## src/rtl/instruction_fetch.sv

```systemverilog
`default_nettype none
// ============================================================================
// Module      : instruction_fetch
// Description : PC sequencer with a 2-entry {pc, instr} fetch buffer,
//               branch redirect and sticky misaligned/out-of-range fault.
// Revision    : 1.0 - initial release
// ============================================================================
module instruction_fetch #(
    parameter logic [31:0] RESET_PC   = 32'h0000_0000,
    parameter int unsigned IMEM_BYTES = 1024
) (
    input  logic        clk,
    input  logic        rst_n,
    output logic [9:0]  imem_addr,
    input  logic [31:0] imem_instr,
    input  logic        redirect_valid,
    input  logic [31:0] redirect_pc,
    output logic        out_valid,
    input  logic        out_ready,
    output logic [31:0] out_instr,
    output logic [31:0] out_pc,
    output logic        fault
);

    localparam logic [31:0] C_LIMIT = 32'(IMEM_BYTES);

    typedef enum logic [0:0] {
        S_FETCH = 1'b0,
        S_FAULT = 1'b1
    } state_t;

    state_t      r_state;
    state_t      w_state_nxt;
    logic [31:0] r_pc;
    logic [1:0]  r_count;
    logic [31:0] r_pc0;
    logic [31:0] r_ins0;
    logic [31:0] r_pc1;
    logic [31:0] r_ins1;

    logic        w_pop;
    logic        w_push;
    logic        w_pc_ok;

    assign w_pop   = (r_count != 2'd0) && out_ready;
    assign w_pc_ok = (r_pc < C_LIMIT) && (r_pc[1:0] == 2'b00);
    assign w_push  = (r_state == S_FETCH) && !redirect_valid && w_pc_ok &&
                     ((r_count != 2'd2) || w_pop);

    always_ff @(posedge clk or negedge rst_n) begin
        if (!rst_n) begin
            r_state <= S_FETCH;
        end else begin
            r_state <= w_state_nxt;
        end
    end

    always_comb begin
        w_state_nxt = r_state;
        if (redirect_valid) begin
            w_state_nxt = (redirect_pc[1:0] != 2'b00) ? S_FAULT : S_FETCH;
        end else if ((r_state == S_FETCH) && !w_pc_ok) begin
            w_state_nxt = S_FAULT;
        end
    end

    // Entry 0 is always the head; a pop shifts entry 1 down.
    always_ff @(posedge clk or negedge rst_n) begin
        if (!rst_n) begin
            r_pc    <= RESET_PC;
            r_count <= 2'd0;
            r_pc0   <= 32'd0;
            r_ins0  <= 32'd0;
            r_pc1   <= 32'd0;
            r_ins1  <= 32'd0;
        end else if (redirect_valid) begin
            r_pc    <= redirect_pc;
            r_count <= 2'd0;
        end else begin
            if (w_push) begin
                r_pc <= r_pc + 32'd4;
            end
            case ({w_push, w_pop})
                2'b10: begin
                    if (r_count == 2'd0) begin
                        r_pc0  <= r_pc;
                        r_ins0 <= imem_instr;
                    end else begin
                        r_pc1  <= r_pc;
                        r_ins1 <= imem_instr;
                    end
                    r_count <= r_count + 2'd1;
                end
                2'b01: begin
                    r_pc0   <= r_pc1;
                    r_ins0  <= r_ins1;
                    r_count <= r_count - 2'd1;
                end
                2'b11: begin
                    if (r_count == 2'd1) begin
                        r_pc0  <= r_pc;
                        r_ins0 <= imem_instr;
                    end else begin
                        r_pc0  <= r_pc1;
                        r_ins0 <= r_ins1;
                        r_pc1  <= r_pc;
                        r_ins1 <= imem_instr;
                    end
                end
                default: begin
                end
            endcase
        end
    end

    assign imem_addr = r_pc[9:0];
    assign out_valid = (r_count != 2'd0);
    assign out_pc    = out_valid ? r_pc0  : 32'd0;
    assign out_instr = out_valid ? r_ins0 : 32'd0;
    assign fault     = (r_state == S_FAULT);

endmodule
`default_nettype wire
```

## config.mk

```make
export PLATFORM = asap7
export DESIGN_NAME = instruction_fetch
export DESIGN_NICKNAME = d
export VERILOG_FILES = /design/src/rtl/instruction_fetch.sv
export SDC_FILE = /design/constraint.sdc
export NUM_CORES = 1
export LEC_CHECK = 0
export ABC_AREA = 1
export BUFFER_PORTS_ARGS = -buffer_cell BUFx2_ASAP7_75t_R
export CAP_MARGIN = 25
export CORE_MARGIN = 2
export CORE_UTILIZATION = 59
export CORNER = WC
export DETAILED_ROUTE_END_ITERATION = 12
export PLACE_DENSITY = 0.83
export SYNTH_ARGS = -nofsm -noshare
export SYNTH_HDL_FRONTEND = slang
export SYNTH_SLANG_ARGS = --single-unit
```

## constraint.sdc

```tcl
# times in ps, capacitances in fF
create_clock -name clk -period 477 [get_ports clk]
set_clock_uncertainty 20 [all_clocks]
set_input_delay 119.25 -clock clk [delete_from_list [all_inputs] [get_ports clk]]
set_output_delay 119.25 -clock clk [all_outputs]
set_load 1 [all_outputs]
```

==> reports/results.tsv, run 1 <==
stage	metric	value	unit
sta	final hold viol count	0	
global_route	first-pass GRT wire length	4492	um
die	die area	368.1	um^2
logic_synthesis	simple-gate share of the synthesized area	0.2036	
sta	max frequency	1889	MHz
logic_synthesis	Area contributors post-synth	DFFASRHQNx1 45%, OAI21x1 9.8%, NOR2x1 9.5%, AOI21x1 5.1%, NAND2x1 4.2%	
global_route	Total GRT Usage	0.09287	
status	violated checks	negative setup slack	
power	Overall Power	1.286	mW
job	maxcap violations	0	
route	via/cell ratio	6.666	
logic_synthesis	largest area contributor in the netlist	DFFASRHQNx1	
critical_path	Setup CP Type	flip-flop to output port	
route	detailed-route via count	9759	
sta	RSZ-0062 raised after global routing	true	
power	Sequential Power Share	0.348	
route	antenna-violating nets left	0	
logic_synthesis	synthesized area per cell	0.1417	um^2
route	drt first pass iters	4	
critical_path	cell class contributing the biggest share of worst-path delay	flip-flops	
power	Clock power frac	0.213	
power	Gate power share	0.439	
die	Die Ht	19.19	um
global_route	largest net degree at the start of global routing	72	
logic_synthesis	Synth Flop Type	DFFASRHQNx1	
logic_synthesis	Seq cells post-synth	163	
logic_synthesis	most numerous cell in the Yosys netlist	DFFASRHQNx1	
critical_path	Crit Path Max Fanout	21	
power	Internal Pwr Total	0.8007	mW
cts	Worst-Skew Late Latency	127	ps
worst_hold_path	hold path endpoint	r_pc[31]	
final_layout	share of cells above drive strength 1	0.2858	
place	I/O Buffers	143	
sta	minimum clock period	529.5	ps
power	Leak	1800	nW
logic_synthesis	Ys Warns	1	
logic_synthesis	Mapped Area	136.0	um^2
critical_path	RR Startpoint	r_count[1]	
final_layout	final core utilization	0.7593	
power	Sw Ratio	0.3762	
sta	Worst Max-Slew Pin Slew	230.1	ps
route	Avg WL per Cell	2.001	um
die	Initial Util	0.6059	
critical_path	reg2reg end	r_pc0[27]	
sta	Final WS setup	-52.48	ps
critical_path	Worst Path Required	338	ps
place	Post-DP Area	156.1	um^2
worst_hold_path	hold crit path type	input pin to flip-flop	
cts	clk sinks	163	
cts	clk buf depth	2	
logic_synthesis	register area share after synthesis	0.4542	
logic_synthesis	Adder-Cell Fraction of Synth Area	0	
route	residual DRC count	0	
final_layout	n_diodes	0	
final_layout	Area growth, synth to finish	25.31	%
cts	CTS buffer count	17	
logic_synthesis	largest family of logic cells by synthesized area	compound AO/OA/AOI/OAI gates	
logic_synthesis	Compound-Gate Fraction of Synth Area	0.2327	
die	I/O pin count	144	
critical_path	Worst Path Buf+Inv	2	
logic_synthesis	Yosys cell types	37	
sta	Final Setup Violations	187	
critical_path	CP max-delay cell	DFFASRHQNx1	
route	Post-Route WL	2930	um
status	status	finished, violations left	
critical_path	critical path capture point type	output port	
final_layout	design area	170.5	um^2
critical_path	startpoint types	flip-flop	
critical_path	largest stage delay on the critical path	101	ps
final_layout	Fill cells	1074	
logic_synthesis	most frequent cells after synthesis	163 x DFFASRHQNx1, 147 x NOR2x1, 123 x INVx1	
critical_path	Worst R2R Path Depth	10	
die	Core ar.	224.5	um^2
critical_path	Data arrival, critical path	390	ps
place	gpl congestion	0.5365	
final_layout	FF/Latch Area	61.79	um^2
sta	Fin Setup TNS	-5942	ps
worst_hold_path	beginning of the worst hold path	redirect_pc[31]	
critical_path	crit path cell chain	AND2x6 > BUFx12f > NOR2x1 > BUFx3	
cts	clk slew on worst S/H paths	24	ps
power	worst vdd ir	3.782	mV
worst_hold_path	Hold Path Depth	2	
logic_synthesis	Cells after Synth	960	
logic_synthesis	XOR/XNOR share of the synthesized area	0.007073	
logic_synthesis	top cell type's share of synthesized area	0.4542	
die	Die Wd	19.19	um
final_layout	Nets	1409	
power	PD cells	7546	nW/um^2
global_route	grt total ovfl	0	
logic_synthesis	FFs w/ async S/R, synth	1.000	
sta	Slew Limit Fails	0	
sta	Slew HR	0.2808	
place	Place WS	-10.36	ps
power	switching pwr	0.4839	mW
cts	clock root cell	BUFx4	
die	Site Rows	55	
final_layout	multi-input logic area	60.52	um^2
cts	CTS tree	done	
route	initial drt markers	228	
global_route	number of global-route vias before repair	8809	
place	dpl hpwl	2044	um
critical_path	R2R setup slack	-39	ps
sta	Final Cycle Share	1.110	
cts	H-Tree Depth	4	
==> registers in the layout (all words and copies together), names as in the netlist <==
| name | flops |
|---|---|
| r_ins0 | 32 |
| r_ins1 | 32 |
| r_pc0 | 32 |
| r_pc1 | 32 |
| r_pc | 32 |
| r_count | 2 |
| fault | 1 |
==> what timing repair did <==
| item | 4_1_cts | 5_1_grt |
|---|---|---|
| setup buffers | 7 | 37 |
| pin swaps | 1 | 5 |
| resized for setup | 47 | 48 |
| endpoints found under the hold margin | 33 | 21 |
| hold buffers | 1 | 21 |
| setup endpoints to repair | 74 | 176 |
| cloned | 1 | 9 |
==> power groups by stage <==
stage,combinational (mW),sequential (mW),clock [mW]
3_5_place_dp,0.505,0.455,0
2_1_floorplan,0.388,0.445,0
5_1_grt,0.599,0.452,0.284
6_report,0.565,0.448,0.274
3_3_place_gp,0.497,0.455,0
4_1_cts,0.534,0.448,0.274
==> layer usage <==
layer | routed length [um] | track usage
M5 | 95 | 0.02501
M3 | 1469 | 0.1883
M2 | 970 | 0.2099
M6 | 0 | 0
M7 | 0 | 0
M4 | 395 | 0.03164
==> layout make-up <==
class | instances | area share
Clock inverter | 9 | 0.006243
Clock buffer | 23 | 0.02489
Timing Repair Buffer | 279 | 0.1549
Multi-Input combinational cell | 585 | 0.3550
Inverter | 132 | 0.03592
Sequential cell | 163 | 0.3624
Tap cell | 110 | 0.01881
Tie cell | 163 | 0.04182
==> worst reg2reg max path, delay by kind of cell (launching register included) <==
kind                   cells  stage delay (ps)
buffers and inverters      6              210
flip-flops                 1              101
AO/OA/AOI/OAI              2               71
AND/OR/NAND/NOR            2               81
==> how the worst max path moves through the flow <==
stage	startpoint	endpoint	depth (start not counted)
4_1_cts	r_count[1]	out_instr[2]	4
3_5_place_dp	redirect_valid	r_pc0[11]	10
2_1_floorplan	redirect_valid	r_pc0[7]	9
5_1_grt	r_count[0]	out_instr[14]	4
3_3_place_gp	redirect_valid	r_pc0[25]	10
6_report	r_count[1]	out_instr[14]	4
==> per-stage QoR <==
stage	hold WS (ps)	cells
CTS	0.2326	1397
global route	0.1275	1464
detailed placement	65.14	1356
finish	6.118	1464
floorplan	61.88	1122
global placement	64.55	1356
==> cell families after synthesis <==
logic type | count (synthesis)
xor+xnor | 6
buf+inv | 211
other cells | 1
compound gates | 287
simple gates | 292
flops | 163
==> layout by cell type, fill, tap and decap left out, types with 2 or more instances in the layout <==
| cell type | instances |
|---|---|
| INVx2 | 10 |
| NAND3x1 | 3 |
| BUFx10 | 22 |
| TIEHIx1 | 163 |
| NAND2x2 | 5 |
| NAND2x1 | 65 |
| AND2x2 | 7 |
| NOR3x2 | 2 |
| AO21x1 | 60 |
| NOR3x1 | 10 |
| BUFx12f | 8 |
| INVx3 | 8 |
| INVx1 | 116 |
| NOR2x1 | 147 |
| XNOR2x2 | 2 |
| NOR2x2 | 3 |
| BUFx2 | 168 |
| AND3x4 | 2 |
| AOI21x1 | 59 |
| OR2x2 | 2 |
| BUFx8 | 4 |
| BUFx3 | 55 |
| DFFASRHQNx1 | 163 |
| BUFx6f | 39 |
| OAI21x1 | 114 |
| INVx4 | 2 |
| BUFx4 | 6 |
| INVx5 | 3 |
| XOR2x2 | 4 |
| AND3x1 | 42 |
| AO21x2 | 30 |
| AO22x1 | 22 |
Note: power is estimated with default switching activity, not from simulation.
==> run 2: changes to the inputs <==
--- a/config.mk
+++ b/config.mk
@@ -8,11 +8,14 @@
 export ABC_AREA = 1
 export BUFFER_PORTS_ARGS = -buffer_cell BUFx2_ASAP7_75t_R
 export CAP_MARGIN = 25
+export CELL_PAD_IN_SITES_DETAIL_PLACEMENT = 1
+export CELL_PAD_IN_SITES_GLOBAL_PLACEMENT = 1
 export CORE_MARGIN = 2
-export CORE_UTILIZATION = 59
+export CORE_UTILIZATION = 47
 export CORNER = WC
 export DETAILED_ROUTE_END_ITERATION = 12
-export PLACE_DENSITY = 0.83
+export PLACE_DENSITY = 0.82
+export SETUP_SLACK_MARGIN = 40.0
 export SYNTH_ARGS = -nofsm -noshare
 export SYNTH_HDL_FRONTEND = slang
 export SYNTH_SLANG_ARGS = --single-unit
==> reports/results.tsv, run 2 (synthesized netlist as in run 1, its figures left out) <==
stage	metric	value	unit	change
status	status	finished, violations left		
status	violated checks	negative setup slack		
sta	final hold viol count	0		unchanged
sta	Final Setup Violations	194		+3.7%
final_layout	Nets	1472		+4.5%
critical_path	startpoint types	flip-flop		
critical_path	largest stage delay on the critical path	104	ps	+3 ps
sta	RSZ-0062 raised after global routing	true		
cts	clk slew on worst S/H paths	26	ps	+2 ps
cts	clk sinks	163		unchanged
critical_path	crit path cell chain	AND2x4 > BUFx12f > NOR2x1 > BUFx2		
place	gpl congestion	0.5346		-0.35%
sta	minimum clock period	536.0	ps	+6.498 ps
critical_path	critical path capture point type	output port		
route	detailed-route via count	10774		+10%
global_route	number of global-route vias before repair	9864		+12%
die	Core ar.	283.8	um^2	+26%
cts	CTS buffer count	17		unchanged
final_layout	share of cells above drive strength 1	0.3811		+0.09527
sta	Final Cycle Share	1.124		+0.01362
final_layout	n_diodes	0		unchanged
route	routed wire length on M3	2221	um	+51%
critical_path	Worst R2R Path Depth	12		+2
final_layout	multi-input logic area	65.16	um^2	+7.7%
critical_path	Setup CP Type	flip-flop to output port		
cts	CTS tree	done		
power	worst vdd ir	4.026	mV	+6.4%
global_route	first-pass GRT wire length	5595	um	+25%
sta	Fin Setup TNS	-6416	ps	-475.0 ps
critical_path	Worst Path Required	338	ps	about the same
global_route	Total GRT Usage	0.1009		+0.007984
cts	clk buf depth	2		unchanged
die	die area	441.5	um^2	+20%
critical_path	Data arrival, critical path	397	ps	+6 ps
place	Inst Count DP	1374		+1.3%
worst_hold_path	hold crit path type	input pin to flip-flop		
sta	Slew Limit Fails	0		unchanged
worst_hold_path	beginning of the worst hold path	imem_instr[15]		
global_route	largest net degree at the start of global routing	72		unchanged
route	Avg WL per Cell	2.698	um	+35%
cts	clock root cell	BUFx4		
critical_path	CP max-delay cell	DFFASRHQNx1		
die	Site Rows	62		+13%
route	M2 wire length	1359	um	+40%
route	via/cell ratio	6.992		+4.9%
power	Leak	2249	nW	+25%
sta	hold slack	8.523	ps	+2.405 ps
final_layout	most frequent cells in the layout	175 x BUFx2, 163 x DFFASRHQNx1, 163 x TIEHIx1, 114 x OAI21x1, 112 x INVx1		
worst_hold_path	hold path endpoint	r_ins1[15]		
final_layout	Area growth, synth to finish	37.66	%	
die	I/O pin count	144		unchanged
final_layout	FF/Latch Area	61.79	um^2	unchanged
worst_hold_path	Hold Path Depth	2		unchanged
route	residual DRC count	0		unchanged
sta	Final WS setup	-58.97	ps	-6.498 ps
final_layout	non-filler cells, final	1541		+5.3%
critical_path	cell class contributing the biggest share of worst-path delay	flip-flops		
critical_path	Worst Path Buf+Inv	2		unchanged
sta	Slew HR	0.4241		+0.1433
place	dpl hpwl	2276	um	+11%
route	M4 wire len	451	um	+14%
critical_path	Crit Path Max Fanout	25		+19%
sta	max frequency	1866	MHz	-1.2%
cts	H-Tree Depth	4		unchanged
die	Die Ht	21.01	um	+9.5%
route	initial drt markers	267		+17%
route	antenna-violating nets left	0		unchanged
die	Die Wd	21.01	um	+9.5%
critical_path	reg2reg end	r_pc0[9]		
final_layout	Fill cells	2044		+90%
cts	Worst-Skew Late Latency	129	ps	+2 ps
die	Initial Util	0.4793		-0.1266
final_layout	design area	187.3	um^2	+9.9%
critical_path	RR Startpoint	r_pc[31]		
power	Overall Power	1.370	mW	+6.5%
place	Post-DP Area	156.6	um^2	+0.34%
route	drt first pass iters	4		unchanged
global_route	grt total ovfl	0		unchanged
job	maxcap violations	0		unchanged
final_layout	commonest non-fill, non-tap cell in the layout	BUFx2		
route	Post-Route WL	4158	um	+42%
critical_path	R2R setup slack	-57	ps	-17 ps
place	I/O Buffers	143		unchanged
power	PD cells	7313	nW/um^2	-3.1%
sta	Worst Max-Slew Pin Slew	184.3	ps	-45.86 ps
## run 2: repair_timing
item,CTS,global route
hold endpoints to repair,65,5
hold buffers,22,5
setup buffers,49,29
pin swaps,15,47
gates cloned,20,10
gates resized for setup,200,118
setup endpoints to repair,236,234
## run 2: how the worst max path moves through the flow
stage                         from       endpoint  slack (ps)  depth (start not counted)
detailed placement       out_ready     r_ins0[29]          -8                          9
floorplan           redirect_valid     r_ins0[12]          27                         10
finish                  r_count[0]  out_instr[31]         -59                          4
CTS                     r_count[1]   out_instr[6]         -59                          4
global placement         out_ready     r_ins0[25]          -5                          9
global route            r_count[0]  out_instr[31]         -74                          4
## run 2: cell type report
type,count,area share
clock buffers,21,0.02164
clock inverters,11,0.008097
inverters,132,0.03309
multi-input cells,585,0.3479
flip-flops and latches,163,0.3299
well taps,124,0.01931
tie cells,163,0.03807
repair buffers,342,0.2019
## run 2: power by group
group	total (mW)	switching [mW]	internal, mW
registers	0.447	0.0564	0.390
logic	0.638	0.338	0.299
clock network	0.284	0.135	0.149
## run 2: metrics by stage
stage | setup slack, ps | util
2_1_floorplan | 27.29 | -
3_3_place_gp | -4.799 | 0.5518
3_5_place_dp | -8.474 | 0.5518
4_1_cts | -58.56 | 0.6238
5_1_grt | -73.70 | 0.6598
6_report | -58.97 | 0.6598
## run 2: metal layers
metal / track usage / part of all wire
M4: 0.03184 / 0.11
M3: 0.2157 / 0.53
M7: 0 / 0
M5: 0.02395 / 0.030
M6: 0 / 0
M2: 0.2181 / 0.33
==> run 3: changes to the inputs <==
--- a/config.mk
+++ b/config.mk
@@ -5,7 +5,7 @@
 export SDC_FILE = /design/constraint.sdc
 export NUM_CORES = 1
 export LEC_CHECK = 0
-export ABC_AREA = 1
+export ABC_AREA = 0
 export BUFFER_PORTS_ARGS = -buffer_cell BUFx2_ASAP7_75t_R
 export CAP_MARGIN = 25
 export CELL_PAD_IN_SITES_DETAIL_PLACEMENT = 1
==> constraint.sdc (replaced) <==
# times in ps, capacitances in fF
create_clock -name clk -period 590 [get_ports clk]
set_clock_uncertainty 20 [all_clocks]
set_input_delay 147.5 -clock clk [delete_from_list [all_inputs] [get_ports clk]]
set_output_delay 147.5 -clock clk [all_outputs]
set_load 1 [all_outputs]
==> reports/results.tsv, run 3 <==
stage	metric	value	unit	change
status	status	complete, no violations		
worst_hold_path	hold crit path type	input pin to async pin		
global_route	Total GRT Usage	0.07668		-0.02418
final_layout	most frequent cells in the layout	163 x DFFASRHQNx1, 163 x TIEHIx1, 154 x BUFx2, 77 x NOR2x1, 76 x OA21x2		
sta	minimum clock period	558.0	ps	
sta	Slew Limit Fails	0		unchanged
sta	Worst Max-Slew Pin Slew	218.7	ps	+34.37 ps
final_layout	Area growth, synth to finish	18.83	%	
critical_path	CP max-delay cell	DFFASRHQNx1		
sta	final hold viol count	0		unchanged
route	M2 wire length	1069	um	-21%
route	Avg WL per Cell	2.192	um	-19%
die	Die Ht	20.56	um	-2.2%
sta	Final Setup Violations	0		-100%
place	gpl congestion	0.5455		+2.0%
global_route	number of global-route vias before repair	8019		-19%
sta	max frequency	1792	MHz	
logic_synthesis	Cells after Synth	833		-13%
cts	clk buf depth	2		unchanged
sta	Fin Setup TNS	0	ps	+6416 ps
logic_synthesis	Seq cells post-synth	163		unchanged
sta	Slew HR	0.3167		-0.1074
final_layout	share of cells above drive strength 1	0.3452		-0.03586
die	Initial Util	0.4832		+0.003868
logic_synthesis	FFs w/ async S/R, synth	1.000		unchanged
global_route	first-pass GRT wire length	4318	um	-23%
die	die area	422.8	um^2	-4.3%
final_layout	Nets	1176		-20%
place	Post-DP Area	145.7	um^2	-7.0%
route	via/cell ratio	6.869		-1.7%
power	Leak	1608	nW	-28%
route	Post-Route WL	2720	um	-35%
logic_synthesis	largest family of logic cells by synthesized area	simple AND/OR/NAND/NOR gates		
route	residual DRC count	0		unchanged
critical_path	Setup CP Type	flip-flop to output port		
route	routed wire length on M3	1319	um	-41%
final_layout	design area	153.2	um^2	-18%
place	dpl hpwl	1932	um	-15%
final_layout	final core utilization	0.5742		-0.08565
job	maxcap violations	0		unchanged
logic_synthesis	Synth Flop Type	DFFASRHQNx1		
sta	RSZ-0062 raised after global routing	true		
sta	Final Cycle Share	0.9458		
logic_synthesis	XOR/XNOR share of the synthesized area	0		-0.007073
final_layout	Fill cells	1853		-9.3%
critical_path	critical path capture point type	output port		
critical_path	Crit Path Max Fanout	43		+72%
logic_synthesis	Compound-Gate Fraction of Synth Area	0.1890		-0.04368
sta	hold slack	15.22	ps	+6.696 ps
final_layout	FF/Latch Area	61.79	um^2	unchanged
logic_synthesis	top cell type's share of synthesized area	0.4793		+0.02512
place	Place WS	25.12	ps	+33.60 ps
cts	Worst-Skew Late Latency	126	ps	-2 ps
cts	clock root cell	BUFx4		
logic_synthesis	largest area contributor in the netlist	DFFASRHQNx1		
logic_synthesis	Area contributors post-synth	DFFASRHQNx1 48%, OA21x2 6.0%, OA31x2 5.4%, NOR2x1 5.2%, NOR3x1 4.1%		
logic_synthesis	register area share after synthesis	0.4793		+0.02512
power	Overall Power	0.5349	mW	-61%
cts	CTS tree	done		
critical_path	largest stage delay on the critical path	102	ps	-2 ps
die	Core ar.	266.8	um^2	-6.0%
final_layout	n_diodes	0		unchanged
power	worst vdd ir	1.641	mV	-59%
route	detailed-route via count	8525		-21%
route	M4 wire len	231	um	-49%
cts	H-Tree Depth	4		unchanged
route	initial drt markers	194		-27%
logic_synthesis	synthesized area per cell	0.1548	um^2	+9.2%
logic_synthesis	Ys Warns	1		unchanged
global_route	grt total ovfl	0		unchanged
die	Site Rows	60		-3.2%
cts	clk slew on worst S/H paths	29	ps	+3 ps
logic_synthesis	most frequent cells after synthesis	163 x DFFASRHQNx1, 77 x NOR2x1, 76 x OA21x2		
critical_path	Worst Path Required	423	ps	+85 ps
route	antenna-violating nets left	0		unchanged
power	PD cells	3492	nW/um^2	-52%
die	Die Wd	20.56	um	-2.2%
cts	clk sinks	163		unchanged
logic_synthesis	Adder-Cell Fraction of Synth Area	0		unchanged
cts	CTS buffer count	17		unchanged
route	drt first pass iters	4		unchanged
final_layout	non-filler cells, final	1241		-19%
logic_synthesis	most numerous cell in the Yosys netlist	DFFASRHQNx1		
logic_synthesis	Yosys cell types	33		-11%
place	I/O Buffers	143		unchanged
final_layout	multi-input logic area	57.07	um^2	-12%
place	Inst Count DP	1205		-12%
critical_path	crit path cell chain	AND2x6 > INVx13 > AND2x2 > BUFx2		
critical_path	Data arrival, critical path	391	ps	-6 ps
critical_path	startpoint types	flip-flop		
die	I/O pin count	144		unchanged
sta	Final WS setup	31.97	ps	+90.95 ps
logic_synthesis	simple-gate share of the synthesized area	0.2516		+0.04802
cts	Hold Buf Count CTS	0		-100%
global_route	largest net degree at the start of global routing	79		+9.7%
logic_synthesis	Mapped Area	128.9	um^2	-5.2%
run 3: cell type report:
type | count | share of cell area
well taps | 120 | 0.02284
multi-input cells | 521 | 0.3725
inverters | 66 | 0.02018
flip-flops and latches | 163 | 0.4034
clock buffers | 18 | 0.02332
repair buffers | 176 | 0.09118
clock inverters | 14 | 0.02008
tie cells | 163 | 0.04654
run 3: worst paths after layout:
check / startpoint / endpoint / slack [ps] / cells after the start
setup / recovery: r_count[1] / out_instr[13] / 32 / 4
hold / removal: rst_n / r_pc1[18] / 15 / 1
setup reg to reg: r_count[1] / r_ins1[3] / 37 / 8
hold reg to reg: r_pc0[10] / r_pc0[10] / 64 / 1
max in group asynchronous: rst_n / r_ins1[14] / 352 / 2
min in group clk: redirect_pc[25] / r_pc[25] / 27 / 2
run 3: power by group:
group	internal, mW	switching (mW)	total, mW
clock network	0.113	0.115	0.228
logic	0.0338	0.0341	0.0690
registers	0.222	0.0152	0.238
total	0.369	0.164	0.535
run 3: cells by family (layout without fill, tap and decap cells):
group / after synthesis / count (layout)
other: 1 / 163
AND/OR/NAND/NOR: 331 / 331
flip-flops: 163 / 163
buffers and inverters: 148 / 274
AO/OA/AOI/OAI: 190 / 190
run 3: repair_timing:
item                                    4_1_cts  5_1_grt
cloned                                        0        0
hold endpoints to repair                      0        0
setup buffers                                 2        2
pin swaps                                     1        1
gates resized for setup                      12        6
endpoints found under the setup margin       93       67
run 3: worst max-delay path, delay by kind of cell (launching register included):
kind	cells	cell delay, ps
DFF	1	102
buffers and inverters	2	51
and+or+nand+nor	2	97
run 3: metal layers:
metal	part of all wire	vias up	GRT usage
M1	-	3199	-
M2	0.39	4825	0.1740
M3	0.48	404	0.1512
M4	0.085	97	0.02846
M5	0.037	0	0.02196
M6	0	0	0
M7	0	-	0
